$ cat config.mk
export PLATFORM = ihp-sg13g2
export DESIGN_NAME = jk_excitation_driver
export DESIGN_NICKNAME = d
export VERILOG_FILES = /design/src/rtl/jk_pkg.sv /design/src/rtl/jk_excite_calc.sv /design/src/rtl/jk_excitation_driver.sv
export SDC_FILE = /design/constraint.sdc
export NUM_CORES = 1
export LEC_CHECK = 0
export BUFFER_PORTS_ARGS = -buffer_cell sg13g2_buf_2
export CAP_MARGIN = 20
export CORE_UTILIZATION = 61
export CTS_BUF_LIST = sg13g2_buf_2
export CTS_CLUSTER_DIAMETER = 100
export DETAILED_ROUTE_END_ITERATION = 10
export HOLD_SLACK_MARGIN = 0.08
export PLACE_DENSITY = 0.89
export SLEW_MARGIN = 30
export SYNTH_ARGS = -nofsm -noshare
export SYNTH_HDL_FRONTEND = slang
export SYNTH_SLANG_ARGS = --single-unit
$ cat constraint.sdc
create_clock -name clk -period 1.9 [get_ports clk]
set_clock_uncertainty 0.2 [all_clocks]
set_input_delay 0.38 -clock clk [delete_from_list [all_inputs] [get_ports clk]]
set_output_delay 0.38 -clock clk [all_outputs]
set_load 0.1 [all_outputs]
$ cat src/rtl/jk_pkg.sv
// Shared definitions for JK excitation drivers.
//   - jk_state_e    : driver FSM state encoding
//   - MODE_LOAD/... : request mode encodings
//   - jk_excite_bit : per-bit JK excitation with don't-cares resolved to 0
package jk_pkg;

    typedef enum logic [1:0] {
        StIdle   = 2'd0,
        StDrive  = 2'd1,
        StSettle = 2'd2,
        StCheck  = 2'd3
    } jk_state_e;

    localparam logic MODE_LOAD   = 1'b0;
    localparam logic MODE_TOGGLE = 1'b1;

    // Returns {j, k}. A bit already at its target gets J=K=0 (hold), so J=K=1
    // can never be produced.
    function automatic logic [1:0] jk_excite_bit(input logic q, input logic e);
        return {e & ~q, ~e & q};
    endfunction

endpackage

$ cat src/rtl/jk_excite_calc.sv
// Combinational WIDTH-bit JK excitation encoder.
// Ports:
//   i_q        current flop state
//   i_expected desired flop state
//   o_j/o_k    excitation (hold bits get J=K=0)
//   o_any      at least one bit needs excitation
module jk_excite_calc
    import jk_pkg::*;
#(
    parameter int unsigned WIDTH = 8
) (
    input  logic [WIDTH-1:0] i_q,
    input  logic [WIDTH-1:0] i_expected,
    output logic [WIDTH-1:0] o_j,
    output logic [WIDTH-1:0] o_k,
    output logic             o_any
);

    always_comb begin
        o_j = '0;
        o_k = '0;
        for (int i = 0; i < int'(WIDTH); i++) begin
            {o_j[i], o_k[i]} = jk_excite_bit(i_q[i], i_expected[i]);
        end
        o_any = |(o_j | o_k);
    end

endmodule

$ cat src/rtl/jk_excitation_driver.sv
// JK excitation driver: accepts a target word (load) or toggle mask over a
// valid/ready handshake, pulses a JK bank with the derived J/K excitation,
// waits SETTLE_CYCLES, checks the readback and retries up to MAX_RETRY times.
//
// Ports:
//   clk, rst            clock, synchronous active-high reset
//   tgt_valid/ready     request handshake
//   tgt_mode, tgt_data  0 = load data, 1 = toggle bits set in data
//   q_in                JK bank readback (synchronous to clk)
//   j_out/k_out/en_out  JK bank drive, en_out pulses once per attempt
//   busy                not idle
//   done/err            one-cycle completion pulses
//   err_bits            mismatching bits of the final failed check
//
// Optional: define JK_DRIVER_STATS_EN to add saturating 16-bit counters
//   stat_req (accepted requests), stat_retry (retry drives), stat_err (errors).
module jk_excitation_driver
    import jk_pkg::*;
#(
    parameter int unsigned WIDTH         = 8,
    parameter int unsigned SETTLE_CYCLES = 2,
    parameter int unsigned MAX_RETRY     = 3
) (
    input  logic             clk,
    input  logic             rst,
    input  logic             tgt_valid,
    output logic             tgt_ready,
    input  logic             tgt_mode,
    input  logic [WIDTH-1:0] tgt_data,
    input  logic [WIDTH-1:0] q_in,
    output logic [WIDTH-1:0] j_out,
    output logic [WIDTH-1:0] k_out,
    output logic             en_out,
    output logic             busy,
    output logic             done,
    output logic             err,
    output logic [WIDTH-1:0] err_bits
`ifdef JK_DRIVER_STATS_EN
    ,
    output logic [15:0]      stat_req,
    output logic [15:0]      stat_retry,
    output logic [15:0]      stat_err
`endif
);

    localparam int unsigned RW = (MAX_RETRY > 0) ? $clog2(MAX_RETRY + 1) : 1;
    localparam int unsigned SW = (SETTLE_CYCLES > 1) ? $clog2(SETTLE_CYCLES) : 1;
    localparam logic [RW-1:0] MAX_RETRY_W   = RW'(MAX_RETRY);
    localparam logic [SW-1:0] SETTLE_LAST_W = SW'(SETTLE_CYCLES - 1);

    jk_state_e        r_state;
    logic [WIDTH-1:0] r_expected;
    logic [WIDTH-1:0] r_j;
    logic [WIDTH-1:0] r_k;
    logic             r_en;
    logic             r_done;
    logic             r_err;
    logic [WIDTH-1:0] r_err_bits;
    logic [RW-1:0]    r_retry;
    logic [SW-1:0]    r_settle;

    logic [WIDTH-1:0] w_new_expected;
    logic [WIDTH-1:0] w_calc_expected;
    logic [WIDTH-1:0] w_j;
    logic [WIDTH-1:0] w_k;
    logic             w_any;
    logic             w_accept;
    logic             w_mismatch;
    logic             w_retry_fire;
    logic             w_err_fire;

    assign w_new_expected = (tgt_mode == MODE_TOGGLE) ? (q_in ^ tgt_data) : tgt_data;

    // One encoder serves both the acceptance edge (new target) and the retry
    // edge out of CHECK (stored target); the two never coincide.
    assign w_calc_expected = (r_state == StIdle) ? w_new_expected : r_expected;

    jk_excite_calc #(
        .WIDTH(WIDTH)
    ) u_calc (
        .i_q       (q_in),
        .i_expected(w_calc_expected),
        .o_j       (w_j),
        .o_k       (w_k),
        .o_any     (w_any)
    );

    assign tgt_ready    = (r_state == StIdle) && !rst;
    assign w_accept     = tgt_valid && tgt_ready;
    assign w_mismatch   = (q_in != r_expected);
    assign w_retry_fire = (r_state == StCheck) && w_mismatch && (r_retry != MAX_RETRY_W);
    assign w_err_fire   = (r_state == StCheck) && w_mismatch && (r_retry == MAX_RETRY_W);

    always_ff @(posedge clk) begin
        if (rst) begin
            r_state    <= StIdle;
            r_expected <= '0;
            r_j        <= '0;
            r_k        <= '0;
            r_en       <= 1'b0;
            r_done     <= 1'b0;
            r_err      <= 1'b0;
            r_err_bits <= '0;
            r_retry    <= '0;
            r_settle   <= '0;
        end else begin
            // Pulse outputs and drive lines default low every cycle.
            r_done <= 1'b0;
            r_err  <= 1'b0;
            r_en   <= 1'b0;
            r_j    <= '0;
            r_k    <= '0;
            unique case (r_state)
                StIdle: begin
                    if (w_accept) begin
                        r_expected <= w_new_expected;
                        r_retry    <= '0;
                        r_err_bits <= '0;
                        if (w_any) begin
                            r_state <= StDrive;
                            r_j     <= w_j;
                            r_k     <= w_k;
                            r_en    <= 1'b1;
                        end else begin
                            // Nothing to change: skip the drive and settle.
                            r_state <= StCheck;
                        end
                    end
                end
                StDrive: begin
                    r_state  <= StSettle;
                    r_settle <= '0;
                end
                StSettle: begin
                    if (r_settle == SETTLE_LAST_W) begin
                        r_state <= StCheck;
                    end else begin
                        r_settle <= r_settle + 1'b1;
                    end
                end
                StCheck: begin
                    if (!w_mismatch) begin
                        r_done  <= 1'b1;
                        r_state <= StIdle;
                    end else if (w_retry_fire) begin
                        // Retry is always a load of the stored target.
                        r_retry <= r_retry + 1'b1;
                        r_state <= StDrive;
                        r_j     <= w_j;
                        r_k     <= w_k;
                        r_en    <= 1'b1;
                    end else begin
                        r_err      <= 1'b1;
                        r_err_bits <= q_in ^ r_expected;
                        r_state    <= StIdle;
                    end
                end
                default: r_state <= StIdle;
            endcase
        end
    end

    assign j_out    = r_j;
    assign k_out    = r_k;
    assign en_out   = r_en;
    assign busy     = (r_state != StIdle);
    assign done     = r_done;
    assign err      = r_err;
    assign err_bits = r_err_bits;

`ifdef JK_DRIVER_STATS_EN
    logic [15:0] r_stat_req;
    logic [15:0] r_stat_retry;
    logic [15:0] r_stat_err;

    always_ff @(posedge clk) begin
        if (rst) begin
            r_stat_req   <= '0;
            r_stat_retry <= '0;
            r_stat_err   <= '0;
        end else begin
            if (w_accept && (r_stat_req != 16'hFFFF)) begin
                r_stat_req <= r_stat_req + 16'd1;
            end
            if (w_retry_fire && (r_stat_retry != 16'hFFFF)) begin
                r_stat_retry <= r_stat_retry + 16'd1;
            end
            if (w_err_fire && (r_stat_err != 16'hFFFF)) begin
                r_stat_err <= r_stat_err + 16'd1;
            end
        end
    end

    assign stat_req   = r_stat_req;
    assign stat_retry = r_stat_retry;
    assign stat_err   = r_stat_err;
`endif

endmodule

$ cat ihp-sg13g2_excerpts/config.mk
# Excerpt of ihp-sg13g2/config.mk
# The design's config.mk overrides what is set with ?=.
export DONT_USE_CELLS += \
sg13g2_lgcp_1 \
sg13g2_sighold \
sg13g2_slgcp_1 \
sg13g2_dfrbp_2
export IO_PLACER_V ?= Metal2
export IO_PLACER_H ?= Metal3
export MIN_ROUTING_LAYER    ?= Metal2
export MAX_ROUTING_LAYER    ?= Metal5
$ cat ihp-sg13g2_excerpts/tech.lef
# Excerpt of ihp-sg13g2/lef/sg13g2_tech.lef
LAYER Metal1
  TYPE ROUTING ;
  DIRECTION HORIZONTAL ;
  PITCH 0.42 ;
  WIDTH 0.16 ;
END Metal1
LAYER Metal2
  TYPE ROUTING ;
  DIRECTION VERTICAL ;
  PITCH 0.48 ;
  WIDTH 0.20 ;
END Metal2
LAYER Metal3
  TYPE ROUTING ;
  DIRECTION HORIZONTAL ;
  PITCH 0.42 ;
  WIDTH 0.20 ;
END Metal3
LAYER Metal4
  TYPE ROUTING ;
  DIRECTION VERTICAL ;
  PITCH 0.48 ;
  WIDTH 0.20 ;
END Metal4
LAYER Metal5
  TYPE ROUTING ;
  DIRECTION HORIZONTAL ;
  PITCH 0.42 ;
  WIDTH 0.20 ;
END Metal5
# Excerpt of ihp-sg13g2/lef/sg13g2_stdcell.lef
SITE CoreSite
  CLASS CORE ;
  SIZE 0.48 BY 3.78 ;
END CoreSite
$ cat ihp-sg13g2_excerpts/setRC.tcl
# Excerpt of ihp-sg13g2/setRC.tcl
# kohm/um and pF/um, for estimates until the routed wires are extracted.
set_layer_rc -layer Metal2 -resistance 2.53519E-03 -capacitance 1.69121E-04
set_layer_rc -layer Metal3 -resistance 1.54329E-03 -capacitance 1.82832E-04
set_layer_rc -layer Metal4 -resistance 6.31424E-04 -capacitance 1.66454E-04
set_layer_rc -layer Metal5 -resistance 6.84051E-04 -capacitance 8.57431E-05
set_wire_rc -signal -resistance 2.07259E-03 -capacitance 1.73072E-04
set_wire_rc -clock -resistance 2.48603E-03 -capacitance 1.44812E-04
$ cat ihp-sg13g2_excerpts/cells.lib
/* An excerpt, not the whole library; the values are those that the flow read. Cells: for some kinds
   of gate, the type with the most total area after synthesis. It also covers part of the worst
   setup path after synthesis. Delay tables are given for some arcs of that path, cut to the rows
   and columns near its slews and loads. Where several tables fit an arc's edges, the slowest sets
   its delay; tables that set no delay on this path are left out. Everything else is left out. */
/* ihp-sg13g2/lib/sg13g2_stdcell_typ_1p20V_25C.lib */
library (sg13g2_stdcell_typ_1p20V_25C) {
  delay_model : table_lookup;
  capacitive_load_unit (1,pf);
  leakage_power_unit : "1pW";
  time_unit : "1ns";
  voltage_unit : "1V";
  nom_temperature : 25;
  nom_voltage : 1.2;
  operating_conditions (sg13g2_stdcell_typ_1p20V_25C) {
    process : 1;
    temperature : 25;
    voltage : 1.2;
  }
  lu_table_template (TIMING_DELAY_7x7ds1) {
    variable_1 : input_net_transition;
    variable_2 : total_output_net_capacitance;
  }
  cell (sg13g2_and2_1) {
    area : 9.072;
    cell_leakage_power : 137.61;
    pin (X) {
      direction : "output";
      function : "(A*B)";
    }
    pin (A) {
      direction : "input";
      capacitance : 0.00254256;
    }
    pin (B) {
      direction : "input";
      capacitance : 0.00253612;
    }
  }
  cell (sg13g2_buf_2) {
    area : 9.072;
    pin (X) {
      direction : "output";
      function : "A";
      timing () {
        related_pin : "A";
        timing_sense : positive_unate;
        timing_type : combinational;
        cell_fall (TIMING_DELAY_7x7ds1) {
          index_1 ("0.0966, 0.174, 0.3294, 0.6408");
          index_2 ("0.001, 0.0468, 0.078");
          values ( \
            "0.0973287, 0.160149, 0.195372", \
            "0.121182, 0.185907, 0.221283", \
            "0.154834, 0.224317, 0.259635", \
            "0.200369, 0.278554, 0.314848" \
          );
        }
      }
    }
    pin (A) {
      direction : "input";
      capacitance : 0.00261926;
    }
  }
  cell (sg13g2_dfrbpq_1) {
    area : 48.9888;
    cell_leakage_power : 510.516;
    pin (Q) {
      direction : "output";
      function : "IQ";
    }
    pin (CLK) {
      direction : "input";
      capacitance : 0.00276968;
    }
    pin (D) {
      direction : "input";
      capacitance : 0.00141962;
    }
    pin (RESET_B) {
      direction : "input";
      capacitance : 0.00508666;
    }
    ff (IQ,IQN) {
      clear : "RESET_B'";
      clocked_on : "CLK";
      next_state : "D";
    }
  }
  cell (sg13g2_mux2_1) {
    area : 18.144;
    cell_leakage_power : 246.339;
    pin (X) {
      direction : "output";
      function : "(!S*A0)+(S*A1)";
    }
    pin (A0) {
      direction : "input";
      capacitance : 0.00278055;
    }
    pin (A1) {
      direction : "input";
      capacitance : 0.00288461;
    }
    pin (S) {
      direction : "input";
      capacitance : 0.00505031;
    }
  }
  cell (sg13g2_nand3b_1) {
    area : 12.7008;
    cell_leakage_power : 134.524;
    pin (Y) {
      direction : "output";
      function : "!(!A_N*B*C)";
      timing () {
        related_pin : "B";
        timing_sense : negative_unate;
        timing_type : combinational;
        cell_rise (TIMING_DELAY_7x7ds1) {
          index_1 ("0.0186, 0.0966");
          index_2 ("0.001, 0.0234");
          values ( \
            "0.0291764, 0.0932452", \
            "0.0570372, 0.136611" \
          );
        }
      }
    }
    pin (A_N) {
      direction : "input";
      capacitance : 0.00222256;
    }
    pin (B) {
      direction : "input";
      capacitance : 0.00297309;
    }
    pin (C) {
      direction : "input";
      capacitance : 0.00298984;
    }
  }
  cell (sg13g2_nor2_2) {
    area : 10.8864;
    pin (Y) {
      direction : "output";
      function : "!(A+B)";
      timing () {
        related_pin : "A";
        timing_sense : negative_unate;
        timing_type : combinational;
        cell_rise (TIMING_DELAY_7x7ds1) {
          index_1 ("0.0186, 0.0966");
          index_2 ("0.039, 0.0648, 0.108, 0.18");
          values ( \
            "0.15156, 0.226241, 0.351065, 0.55913", \
            "0.183051, 0.258155, 0.383367, 0.591488" \
          );
        }
      }
    }
    pin (A) {
      direction : "input";
      capacitance : 0.00580332;
    }
    pin (B) {
      direction : "input";
      capacitance : 0.00560432;
    }
  }
  cell (sg13g2_o21ai_1) {
    area : 9.072;
    pin (Y) {
      direction : "output";
      function : "!((A1+A2)*B1)";
      timing () {
        related_pin : "B1";
        timing_sense : negative_unate;
        timing_type : combinational;
        when : "(!A1 * A2)";
        cell_fall (TIMING_DELAY_7x7ds1) {
          index_1 ("0.0186, 0.0966, 0.174");
          index_2 ("0.001, 0.0234");
          values ( \
            "0.0305325, 0.125421", \
            "0.0513187, 0.164905", \
            "0.0623565, 0.198658" \
          );
        }
      }
    }
    pin (A1) {
      direction : "input";
      capacitance : 0.00337155;
    }
    pin (A2) {
      direction : "input";
      capacitance : 0.0033406;
    }
    pin (B1) {
      direction : "input";
      capacitance : 0.00320963;
    }
  }
  cell (sg13g2_xor2_1) {
    area : 14.5152;
    cell_leakage_power : 184.817;
    pin (X) {
      direction : "output";
      function : "(A^B)";
    }
    pin (A) {
      direction : "input";
      capacitance : 0.00574527;
    }
    pin (B) {
      direction : "input";
      capacitance : 0.00513561;
    }
  }
}
---- Use of the excerpt's cells after synthesis ----
cells by type
  library cell                   number  area of all instances (um^2)
  dfrbpq_1                       40      1959.6
  mux2_1                         18      326.6
  xor2_1                         16      232.2
  nand3b_1                       16      203.2
  and2_1                         18      163.3
  o21ai_1                        9       81.6
  buf_2                          3       27.2
  nor2_2                         2       21.8
  types not in the excerpt (21)  101     1046.9
  total                          223     4062.4

---- Worst setup path after synthesis, arc by arc ----
Ideal clock, no wire load.
launch
  path kind ............................... input port to flip-flop
  arrival at the input port ............... 0.3800 ns
arc by arc
  library cell  arc      edges         input transition (ns)  fanout  output load (pF)  cell delay (ns)
  buf_1         A to X   fall to fall  0.0000                 8       0.0246            0.1024
  nor2_2        A to Y   fall to rise  0.0833                 3       0.1062            0.3728
  nand2_1       B to Y   rise to fall  0.4480                 7       0.0198            0.2495
  buf_2         A to X   fall to fall  0.1781                 10      0.0320            0.1659
  nand3b_1      B to Y   fall to rise  0.0644                 1       0.0033            0.0530
  o21ai_1       B1 to Y  rise to fall  0.0406                 1       0.0014            0.0383
at the end point
  arrival ................................. 1.3619 ns
  required time ........................... 1.5766 ns
  slack ................................... 0.2146 ns

==> key figures <==
Place
  • Sum of net half-perimeters after detailed placement: 5.736 mm
  • Placed Area: 4714 um2
  • Port bufs: 48
  • GPL Wtd Cong: 0.4751

STA
  • Final setup fails: 0
  • Pins over their slew limit: 0
  • Crit share post-route: 0.8789
  • Fmax: 598.8 MHz
  • Number of max-fanout violations in the final report: 0
  • Setup repair after global routing missed its margin: false
  • Final critical-path required period: 1.670 ns
  • Slew @ Worst Pin: 0.2858 ns
  • Max-Slew Margin vs Limit: 0.8860
  • Sum of negative setup slack: 0 ns
  • Number of hold-slack violations in the final timing report: 0

Route
  • ANT nets after route: 0
  • Final Routed Wirelength: 7.009 mm
  • Routed WL per cell: 21.77 um
  • Post-detailed-route DRC marker count: 0
  • Router iterations before antenna repair: 4
  • Drt first-iter violations: 112
  • Post-DR vias/cell: 5.491
  • Vias after detailed routing: 1768

Clock tree
  • Clk sinks: 40
  • Clock latency on the worst-skew pair: 0.25 ns
  • Number of hold buffers added after cts: 0
  • Clock slew seen by the registers of the worst setup and hold paths: 0.06 ns
  • Total number of H-tree levels: 3
  • Post-CTS setup buffer count: 0
  • Number of CTS-inserted buffers: 9
  • Resized cells post-CTS: 0
  • CTS tree: done
  • Root buffer cell: buf_2
  • Clk buf depth: 2

Layout
  • Share of cells above drive strength 1: 0.2050
  • Area Growth Syn to Fin: 18.04%
  • Most common cell after layout, fill and taps aside: buf_2
  • Number of fillers in the final layout: 288
  • Top library cells by usage in the layout, fill and taps aside: 58 x buf_2, 40 x dfrbpq_1, 40 x tiehi, 18 x and2_1, 18 x mux2_1
  • N_diodes: 0
  • Final instance area: 4795 um2
  • Fin nets: 344
  • Final core occ: 0.7447

Setup path
  • Largest driver fanout on the critical path: 7
  • Crit path arrival time: 1.09 ns
  • Length in cells of the worst reg-to-reg path: 6
  • Category of the most critical setup path: flip-flop to output port
  • Worst path buffer plus inverter count: 3
  • Largest stage delay on the critical path: 0.23 ns
  • Worst EP required: 1.32 ns
  • Critical path endpoint category: output port
  • Critical path's slowest cell: dfrbpq_1
  • Cell chain of the critical path: nor2_2 -> inv_2 -> buf_1 -> buf_2
  • Startpoint class of the critical path: flip-flop
  • Delay-heaviest family, CP: buffers and inverters
  • Total stage count of the critical path: 4

GRT
  • Grt total ovfl: 0
  • Metal4 Use GR: 0
  • Pin count of the biggest net entering global routing: 9
  • Antenna violations before repair: 0
  • Vias in the first global route: 1789
  • Peak-usage layer in the global routing report: Metal2
  • Overall track demand over capacity in global routing: 0.07371
  • Global routing usage on Metal2: 0.1947
  • First-pass GRT wire length: 11.11 mm
  • Metal3 track utilization from global routing: 0.1114

Floorplan
  • Full die area: 13600 um2
  • Placeable core region: 6439 um2
  • Initial standard-cell utilization of the core: 0.6309
  • Number of I/O pins: 49
  • Tap Count: 0
  • Placement row count: 21
  • Die Height: 116.6 um
  • Die Span X: 116.6 um

Power and ir drop
  • Power per cell area: 374.8 nW/um2
  • Highest ir drop seen on vdd: 0.003126 V
  • Standby leakage power: 127.2 nW

Outcome
  • Run status: complete, no violations

Synthesis
  • Count of distinct cell types in the synthesized netlist: 29
  • Area of the mapped netlist: 4062 um2
  • Total of flip-flops plus latches after synthesis: 40
  • Sequential element share of the synthesized area: 0.4824
  • Gate count of the mapped netlist: 223
  • Per-instance average area after synthesis: 18.22 um2
  • Synth Warn #: 1

Min path
  • Hold crit path type: flip-flop to flip-flop
  • Hold Crit Depth: 2

Job
  • MaxCap Viol Count: 0
-- flip-flops by register name, summed over array words and instances (netlist names), 2 cells and up --
name and flops:
j_out 8, r_state 2, r_retry 2, k_out 8, r_expected 8, err_bits 8
-- final timing paths --
kind                                              start                      end  slack, ns
worst max-delay path            r_state[1]$_SDFFE_PP0P_                     busy       0.23
worst min-delay path            r_retry[1]$_SDFFE_PP0P_  r_retry[1]$_SDFFE_PP0P_       0.11
worst max register to register  r_state[1]$_SDFFE_PP0P_  r_state[1]$_SDFFE_PP0P_       0.28
worst min register to register  r_retry[1]$_SDFFE_PP0P_  r_retry[1]$_SDFFE_PP0P_       0.11
-- synth_stat cells, drive strengths merged --
| cell type | instances | area, um2 |
|---|---|---|
| and2 | 18 | 163.3 |
| tiehi | 1 | 7.258 |
| nand3 | 8 | 72.58 |
| nand2b | 16 | 145.2 |
| buf | 11 | 177.8 |
| nand4 | 6 | 65.32 |
| dfrbpq | 40 | 1960 |
| inv | 2 | 12.70 |
| nand2 | 15 | 108.9 |
| a22oi | 1 | 10.85 |
| a21oi | 16 | 150.6 |
| nor3 | 1 | 9.072 |
| and3 | 1 | 12.70 |
| mux2 | 18 | 326.6 |
| xor2 | 16 | 232.2 |
| nor2 | 13 | 101.6 |
| nor4 | 3 | 65.32 |
| nor2b | 3 | 27.22 |
| a21o | 1 | 12.70 |
| nand3b | 16 | 203.2 |
| xnor2 | 8 | 116.1 |
| o21ai | 9 | 81.65 |
-- through the flow --
stage,worst slack (ns),instances,hold WS (ns),power [mW]
5_1_grt,0.1390,322,0.1311,1.865
6_report,0.2300,322,0.1051,1.798
4_1_cts,0.2347,322,0.1067,1.801
3_3_place_gp,0.1811,313,0.08943,1.540
2_1_floorplan,0.2146,262,0.07236,1.491
3_5_place_dp,0.1597,313,0.08962,1.547
-- tightest hold or removal path: cells and delay by family (launching register included) --
kind | cells | cell delay, ns
simple gates | 1 | 0.03
flops | 1 | 0.20
compound gates | 1 | 0.05
-- where the power goes --
| part | switching, mW | internal (mW) |
|---|---|---|
| Combinational | 0.214 | 0.114 |
| Clock | 0.172 | 0.0933 |
| Sequential | 0.0195 | 1.18 |
| Total | 0.406 | 1.39 |
-- per-layer routing --
layer,up-vias,routed length (um)
Metal1,945,-
Metal2,780,3825
Metal3,41,3038
Metal4,2,143
Metal5,-,2
-- logic make-up (layout without fill, tap and decap cells) --
family                    Yosys count  after routing  share of synthesized area
DFF                                40             40                     0.4824
muxes                              18             18                    0.08039
and+or+nand+nor                   100            100                     0.2398
buffers and inverters              13             73                    0.04690
other                               1             40                   0.001787
AOI/OAI and AO/OA                  27             27                    0.06297
xor gates and xnor gates           24             24                    0.08575
-- area by class of cell --
type / instances / area [um2] / share of cell area
Multi-Input combinational cell: 169 / 1905 / 0.3973
Inverter: 2 / 12.70 / 0.002649
Timing Repair Buffer: 62 / 546.1 / 0.1139
Clock buffer: 9 / 81.65 / 0.01703
Tie cell: 40 / 290.3 / 0.06054
Sequential cell: 40 / 1960 / 0.4086
(Power assumes the default switching activity.)
